===== config.mk =====
export PLATFORM = asap7
export DESIGN_NAME = inst_loader
export DESIGN_NICKNAME = d
export VERILOG_FILES = /design/src/rtl/inst_loader_pkg.sv /design/src/rtl/inst_loader_byte_packer.sv /design/src/rtl/inst_loader.sv
export SDC_FILE = /design/constraint.sdc
export NUM_CORES = 1
export LEC_CHECK = 0
export BUFFER_PORTS_ARGS = -buffer_cell BUFx2_ASAP7_75t_R
export CAP_MARGIN = 40
export CORE_MARGIN = 1
export CORE_UTILIZATION = 48
export CORNER = WC
export CTS_CLUSTER_DIAMETER = 15
export DETAILED_ROUTE_END_ITERATION = 10
export PLACE_DENSITY = 0.77
export SLEW_MARGIN = 0
export SYNTH_ARGS = -nofsm -noshare
export SYNTH_HDL_FRONTEND = slang
export SYNTH_HIERARCHICAL = 1
export SYNTH_MINIMUM_KEEP_SIZE = 0
export SYNTH_SLANG_ARGS = --single-unit

===== constraint.sdc =====
# times in ps, capacitances in fF
create_clock -name clk -period 420 [get_ports clk]
set_clock_uncertainty 15 [all_clocks]
set_input_delay 84 -clock clk [delete_from_list [all_inputs] [get_ports clk]]
set_output_delay 84 -clock clk [all_outputs]
set_load 2 [all_outputs]

===== src/rtl/inst_loader_pkg.sv =====
// Shared types and parameter helpers for the instruction loader.
// Holds the loader state encoding and width derivations.
package inst_loader_pkg;

    typedef enum logic [1:0] {
        IDLE,
        LOAD,
        WRITE,
        DONE
    } state_e;

    // Bytes needed to carry one instruction image.
    function automatic int bytes_per_inst(input int len);
        return (len + 7) / 8;
    endfunction

    // Index width for n entries, never narrower than one bit.
    function automatic int iaddr_w(input int n);
        return (n <= 2) ? 1 : $clog2(n);
    endfunction

endpackage


===== src/rtl/inst_loader_byte_packer.sv =====
// Little-endian byte assembly register with its lane counter.
// Collects one instruction image a byte at a time.
module byte_packer
    import inst_loader_pkg::*;
#(
    parameter int INST_LEN       = 17,
    parameter int BYTES_PER_INST = 3
) (
    input  logic                clk,
    input  logic                rst,
    input  logic                clear_i,
    input  logic                push_i,
    input  logic [7:0]          byte_i,
    output logic                last_o,
    output logic [INST_LEN-1:0] data_o
);

    localparam int CNT_W = iaddr_w(BYTES_PER_INST);
    localparam int ASM_W = 8 * BYTES_PER_INST;

    logic [CNT_W-1:0] cnt_q, cnt_d;
    logic [ASM_W-1:0] asm_q, asm_d;

    assign last_o = (cnt_q == CNT_W'(BYTES_PER_INST - 1));
    // Bits above INST_LEN in the last lane are dropped here.
    assign data_o = asm_q[INST_LEN-1:0];

    // Next lane contents and counter for an accepted byte.
    always_comb begin
        cnt_d = cnt_q;
        asm_d = asm_q;
        if (clear_i) begin
            cnt_d = '0;
        end else if (push_i) begin
            for (int i = 0; i < BYTES_PER_INST; i++) begin
                if (cnt_q == CNT_W'(i)) begin
                    asm_d[i*8 +: 8] = byte_i;
                end
            end
            cnt_d = last_o ? '0 : cnt_q + CNT_W'(1);
        end
    end

    // Assembly and counter registers.
    always_ff @(posedge clk) begin
        if (rst) begin
            cnt_q <= '0;
            asm_q <= '0;
        end else begin
            cnt_q <= cnt_d;
            asm_q <= asm_d;
        end
    end

endmodule


===== src/rtl/inst_loader.sv =====
// Boot-time instruction loader: bytes in, memory writes out.
// Holds the CPU in reset until every entry has been written.
module inst_loader
    import inst_loader_pkg::*;
#(
    parameter int INST_LEN       = 17,
    parameter int INST_CAP       = 5,
    parameter int BYTES_PER_INST = bytes_per_inst(INST_LEN),
    parameter int IADDR_W        = iaddr_w(INST_CAP)
) (
    input  logic                clk,
    input  logic                rst,
    input  logic                start,
    input  logic [7:0]          in_data,
    input  logic                in_valid,
    output logic                in_ready,
    output logic                wr_en,
    output logic [IADDR_W-1:0]  wr_addr,
    output logic [INST_LEN-1:0] wr_data,
    output logic                cpu_hold,
    output logic                done
);

    state_e             state_q;
    logic [IADDR_W-1:0] addr_q;
    logic               xfer;
    logic               last;
    logic               restart;

    assign xfer    = in_valid && (state_q == LOAD);
    assign restart = start && ((state_q == IDLE) || (state_q == DONE));

    // Outputs decode straight from the state register.
    assign in_ready = (state_q == LOAD);
    assign wr_en    = (state_q == WRITE);
    assign wr_addr  = addr_q;
    assign cpu_hold = (state_q != DONE);
    assign done     = (state_q == DONE);

    byte_packer #(
        .INST_LEN       (INST_LEN),
        .BYTES_PER_INST (BYTES_PER_INST)
    ) u_packer (
        .clk     (clk),
        .rst     (rst),
        .clear_i (restart),
        .push_i  (xfer),
        .byte_i  (in_data),
        .last_o  (last),
        .data_o  (wr_data)
    );

    // Load sequencing and write-address counter.
    always_ff @(posedge clk) begin
        if (rst) begin
            state_q <= IDLE;
            addr_q  <= '0;
        end else begin
            unique case (state_q)
                IDLE: begin
                    if (start) begin
                        state_q <= LOAD;
                        addr_q  <= '0;
                    end
                end
                LOAD: begin
                    if (xfer && last) begin
                        state_q <= WRITE;
                    end
                end
                WRITE: begin
                    if (addr_q == IADDR_W'(INST_CAP - 1)) begin
                        state_q <= DONE;
                    end else begin
                        addr_q  <= addr_q + IADDR_W'(1);
                        state_q <= LOAD;
                    end
                end
                DONE: begin
                    if (start) begin
                        state_q <= LOAD;
                        addr_q  <= '0;
                    end
                end
                default: state_q <= IDLE;
            endcase
        end
    end

endmodule


==> metrics.cfg, run 1 <==
[timing]
fmax_mhz=2450
slew_headroom_pct=57.0
fin_crit_sh_pct=97.4
rsz0062_at_grt=false
finalCriticalPeriod_ps=409
final-hold-violation-count=0
timing.final.max_slew_violations=0
setup_violations=0
tightestPinTransition_ps=137

[worst_setup_path]
path_buf_inv=3
reg2reg_slack_ps=11
crit_family=buffers and inverters
crit_path_top_delay_cell=DFFHQNx1
cp.arrival_ps=471
required_ps=482
reg2reg_depth=7
critPathLaunchType=register
critical_path_class=reg2reg
crit_chain=BUFx2 > AND3x1 > AOI21x1 > INVx2 > BUFx6f > OR4x2 > OA211x2
r2r-end=u_packer/asm_q[4]
crit_path_max_fanout=18
endpoint_kind=register
max_stage_delay_ps=105
reg2reg_from=state_q[0]

[drt]
ant_nets=0
dr_wl_m3_um=163
wl_m4_um=30
firstDrtPassIters=2
drc=0
via_per_inst=6.14
wl_um=346
routed-via-count=1333
wire_per_inst_um=1.59
wl_m2_um=135
drt_iter0_markers=34

[power_and_ir_drop]
ir_drop_mv=1.45
p_leak_nw=287
power_density_nw_per_um2=4460

[floorplan]
start_util_pct=51.0
coreArea_um2=36.6
dieArea_um2=67.8
rows=22
ios=36
die_height_um=8.24
die_x_um=8.24

[clocking]
cts.root.buffer_cell=BUFx2
cts.clk_slew.worst_paths_ps=65
htree_levels=1
hold_buffers=0
clock-sinks=24
clock_latency_ps=74
cts_buffers=3
cts_buffer_depth=2
cts_tree=built

[cells_and_area]
regArea_um2=7.00
final_cells=217
antenna-diode-count=0
layout_common_cells=BUFx2, INVx1, DFFHQNx1
fin_area_um2=21.1
nets=186
drive_gt1_share_pct=54.9
area_delta_synth_final_pct=12.8
final_common_cell=BUFx2
fill_cells=190
multi_input_area_um2=7.74

[yosys]
synth_seq_cells=24
syn_inst=150
netlist_area_um2=18.7
avgSynthCellArea_um2=0.124
synth_nets=162
synthArstFlopShare_pct=0
synth_cell_types=26
ys_seq_area_share_pct=37.5
synth_ff_type=DFFHQNx1
yosysWarnings=33

[placed_design]
placed_area_um2=20.4
dp_hpwl_um=257
dp_cells=209
gp_congestion=0.507
portBuffers=35

[global_route]
grt_pass1_wl_um=579
grt_overflow=0
grt_pass1_vias=1294
grt_max_degree=19
grt.total_usage_pct=6.53

[hold_path]
min-delay-start=rst
hold_class=in2reg
hold_end=state_q[0]
min_path_cells=2

[status]
outcome=completed

[job]
drv_cap=0

## flip-flops by register name, indices dropped and copies added, names as in the netlist
signal / count
u_packer/asm_q: 17
wr_addr: 3
state_q: 2
u_packer/cnt_q: 2
## timing repair
action | 4_1_cts | 5_1_grt
resized for setup | 0 | 1
setup buffers | 4 | 0
setup endpoints to repair | 2 | 17
## power breakdown
group	internal (W)	switching, W	leakage [nW]
Sequential	0.0000551	0.000000685	61.8
Clock	0.00000668	0.0000167	3.89
Combinational	0.00000638	0.00000800	221
## synth_stat cells (2+ instances only)
cell	number	area share, %
INVx1	28	6.6
DFFHQNx1	24	38
OA211x2	18	11
BUFx2	12	4.7
BUFx6f	10	7.8
OR4x1	9	4.9
AND3x1	7	3.3
OR4x2	7	4.4
OA21x2	6	3.3
NOR2x1	5	2.3
AND2x2	3	1.4
INVx2	3	0.94
AND4x1	2	1.1
AND4x2	2	1.3
AO32x1	2	1.3
AOI21x1	2	1.3
## cell type report
class / instances / share of cell area [%]
timing repair buffer: 43 / 15.7
tap: 44 / 6.09
inverter: 31 / 6.86
clock buffer: 3 / 1.04
sequential: 24 / 33.2
multi-input combinational: 71 / 36.8
clock inverter: 1 / 0.346
## routing by layer
metal | global-route usage, % | vias up | share of wire (%)
M3 | 12.4 | 72 | 47
M7 | 0 | - | 0
M4 | 2.70 | 17 | 8.7
M2 | 14.4 | 700 | 39
M6 | 0 | 0 | 0
M1 | - | 544 | -
M5 | 2.45 | 0 | 4.9
## worst max-delay path by stage
stage,endpoint,slack [ps],from,depth (start not counted)
CTS,u_packer/asm_q[16],7,state_q[0],7
detailed placement,u_packer/asm_q[16],11,state_q[0],6
global route,u_packer/asm_q[16],0.6,state_q[0],7
floorplan,u_packer/asm_q[0],-13,state_q[0],8
finish,u_packer/asm_q[4],11,state_q[0],7
global placement,u_packer/asm_q[9],17,state_q[0],6
## per-stage QoR
step                total power [W]  utilization (%)  hold slack [ps]  setup slack (ps)  TNS, ps
floorplan                 0.0000705                -             60.3             -12.7     -196
global placement          0.0000718             55.7             85.9              16.5        0
detailed placement        0.0000720             55.7             87.9              10.7        0
CTS                       0.0000938             57.5             10.8              7.01        0
global route              0.0000961             57.6             11.7             0.603        0
finish                    0.0000939             57.6             11.8              11.1        0
## logic make-up (layout without fill, tap and decap cells)
family,after synthesis,after routing,synth area share (%)
AO/OA/AOI/OAI,31,31,19.3
buffers and inverters,55,78,21.1
flip-flops,24,24,37.5
AND/OR/NAND/NOR,40,40,22.1
Note: power is estimated with default switching activity, not from simulation.
==> inputs of run 2 (changes only) <==
--- a/config.mk
+++ b/config.mk
@@ -6,13 +6,13 @@
 export NUM_CORES = 1
 export LEC_CHECK = 0
 export BUFFER_PORTS_ARGS = -buffer_cell BUFx2_ASAP7_75t_R
-export CAP_MARGIN = 40
+export CAP_MARGIN = 20
 export CORE_MARGIN = 1
-export CORE_UTILIZATION = 48
+export CORE_UTILIZATION = 57
 export CORNER = WC
 export CTS_CLUSTER_DIAMETER = 15
 export DETAILED_ROUTE_END_ITERATION = 10
-export PLACE_DENSITY = 0.77
+export PLACE_DENSITY = 0.85
 export SLEW_MARGIN = 0
 export SYNTH_ARGS = -nofsm -noshare
 export SYNTH_HDL_FRONTEND = slang
==> constraint.sdc (replaced) <==
# times in ps, capacitances in fF
create_clock -name clk -period 500 [get_ports clk]
set_clock_uncertainty 15 [all_clocks]
set_input_delay 100 -clock clk [delete_from_list [all_inputs] [get_ports clk]]
set_output_delay 100 -clock clk [all_outputs]
set_load 2 [all_outputs]
==> metrics.cfg, run 2 (synthesized netlist as in run 1, its figures left out) <==
[drt]
wl_m2_um=126
dr_wl_m3_um=157
wl_m4_um=37
routed-via-count=1323
drc=0
top_layer=M5
firstDrtPassIters=3
wl_um=340
ant_nets=0
wire_per_inst_um=1.64
via_per_inst=6.39
drt_iter0_markers=63

[worst_setup_path]
crit_path_max_fanout=18
cp.arrival_ps=513
required_ps=562
critical_path_class=reg2reg
critPathLaunchType=register
endpoint_kind=register

[timing]
fin_crit_sh_pct=90.3
slew_headroom_pct=57.3
finalCriticalPeriod_ps=451
final-hold-violation-count=0
worst_slack_ps=48.6
fmax_mhz=2220
holdWs_ps=26.1
rsz0062_at_grt=false
timing.final.max_slew_violations=0
setup_violations=0
fin_setup_tns_ps=0
tightestPinTransition_ps=136

[status]
outcome=completed

[power_and_ir_drop]
p_leak_nw=273
pwr-share-comb_pct=14.0
switching_share_pct=25.9
p_switching_w=0.0000206
intPower_w=0.0000586
power_density_nw_per_um2=3910
ir_drop_mv=2.21
power_frac_seq_pct=59.3
clock_power_share_pct=26.7

[global_route]
grt_pass1_vias=1265
grt.total_usage_pct=7.16
grt_max_degree=19
grt_overflow=0
grt_pass1_wl_um=550

[clocking]
hold_buffers=0
clock-sinks=24
cts.clk_slew.worst_paths_ps=61
cts_resized=0
cts_setup_buffers=0
cts_tree=built
cts_buffer_depth=2
cts.root.buffer_cell=BUFx2
clock_latency_ps=74
htree_levels=1
cts_buffers=3

[placed_design]
dp_hpwl_um=258
dp_slack_ps=57.1
dp_cells=203
gp_congestion=0.503
portBuffers=35

[job]
drv_cap=0

[cells_and_area]
fill_cells=161
final_cells=207
final_common_cell=BUFx2
top_register=u_packer/asm_q
multi_input_area_um2=7.73
antenna-diode-count=0
nets=180
layout_common_cells=BUFx2, INVx1, DFFHQNx1
regArea_um2=7.00
largest_reg_flops=17
area_delta_synth_final_pct=8.91
drive_gt1_share_pct=50.9

[floorplan]
start_util_pct=61.0
die_height_um=7.72
die_x_um=7.72
ios=36
rows=20
coreArea_um2=30.6
dieArea_um2=59.6

[hold_path]
hold_class=in2reg

run 2: final timing paths:
check,start,endpoint,slack [ps],cells after the start
hold reg to reg,u_packer/asm_q[9],u_packer/asm_q[9],98,2
setup reg to reg,state_q[0],u_packer/asm_q[3],49,5
setup / recovery,state_q[0],u_packer/asm_q[3],49,5
hold / removal,rst,state_q[0],26,2
run 2: cell type report:
class | count | share of cell area (%)
multi-input cells | 71 | 38.0
clock buffers | 4 | 1.65
flip-flops and latches | 24 | 34.4
well taps | 40 | 5.74
repair buffers | 37 | 13.3
inverters | 31 | 6.89
run 2: worst max-delay path, cell delays in order (launching register included):
cell,delay [ps]
DFFHQNx1,123
INVx1,48
AND3x1,77
NAND2x2,54
OR4x2,78
OA211x2,56
run 2: metrics by stage:
| stage | area [µm²] | utilization (%) | power, W |
|---|---|---|---|
| final | 20.3 | 66.4 | 0.0000794 |
| after floorplan | 18.7 | - | 0.0000589 |
| after detailed placement | 20.0 | 65.3 | 0.0000600 |
| after global routing | 20.3 | 66.4 | 0.0000814 |
| after CTS | 20.3 | 66.4 | 0.0000795 |
| after global placement | 20.0 | 65.3 | 0.0000599 |
run 2: power groups by stage:
stage | logic [W] | registers [W] | clock network (W)
global route | 0.0000116 | 0.0000472 | 0.0000226
global placement | 0.0000109 | 0.0000489 | 0
detailed placement | 0.0000110 | 0.0000490 | 0
floorplan | 0.00000999 | 0.0000489 | 0
CTS | 0.0000111 | 0.0000471 | 0.0000214
finish | 0.0000112 | 0.0000471 | 0.0000212
run 2: routing by layer:
layer | track usage, % | up-vias
M6 | 0 | 0
M5 | 3.15 | 0
M4 | 3.29 | 22
M3 | 13.7 | 96
M1 | - | 532
M7 | 0 | -
M2 | 15.2 | 673
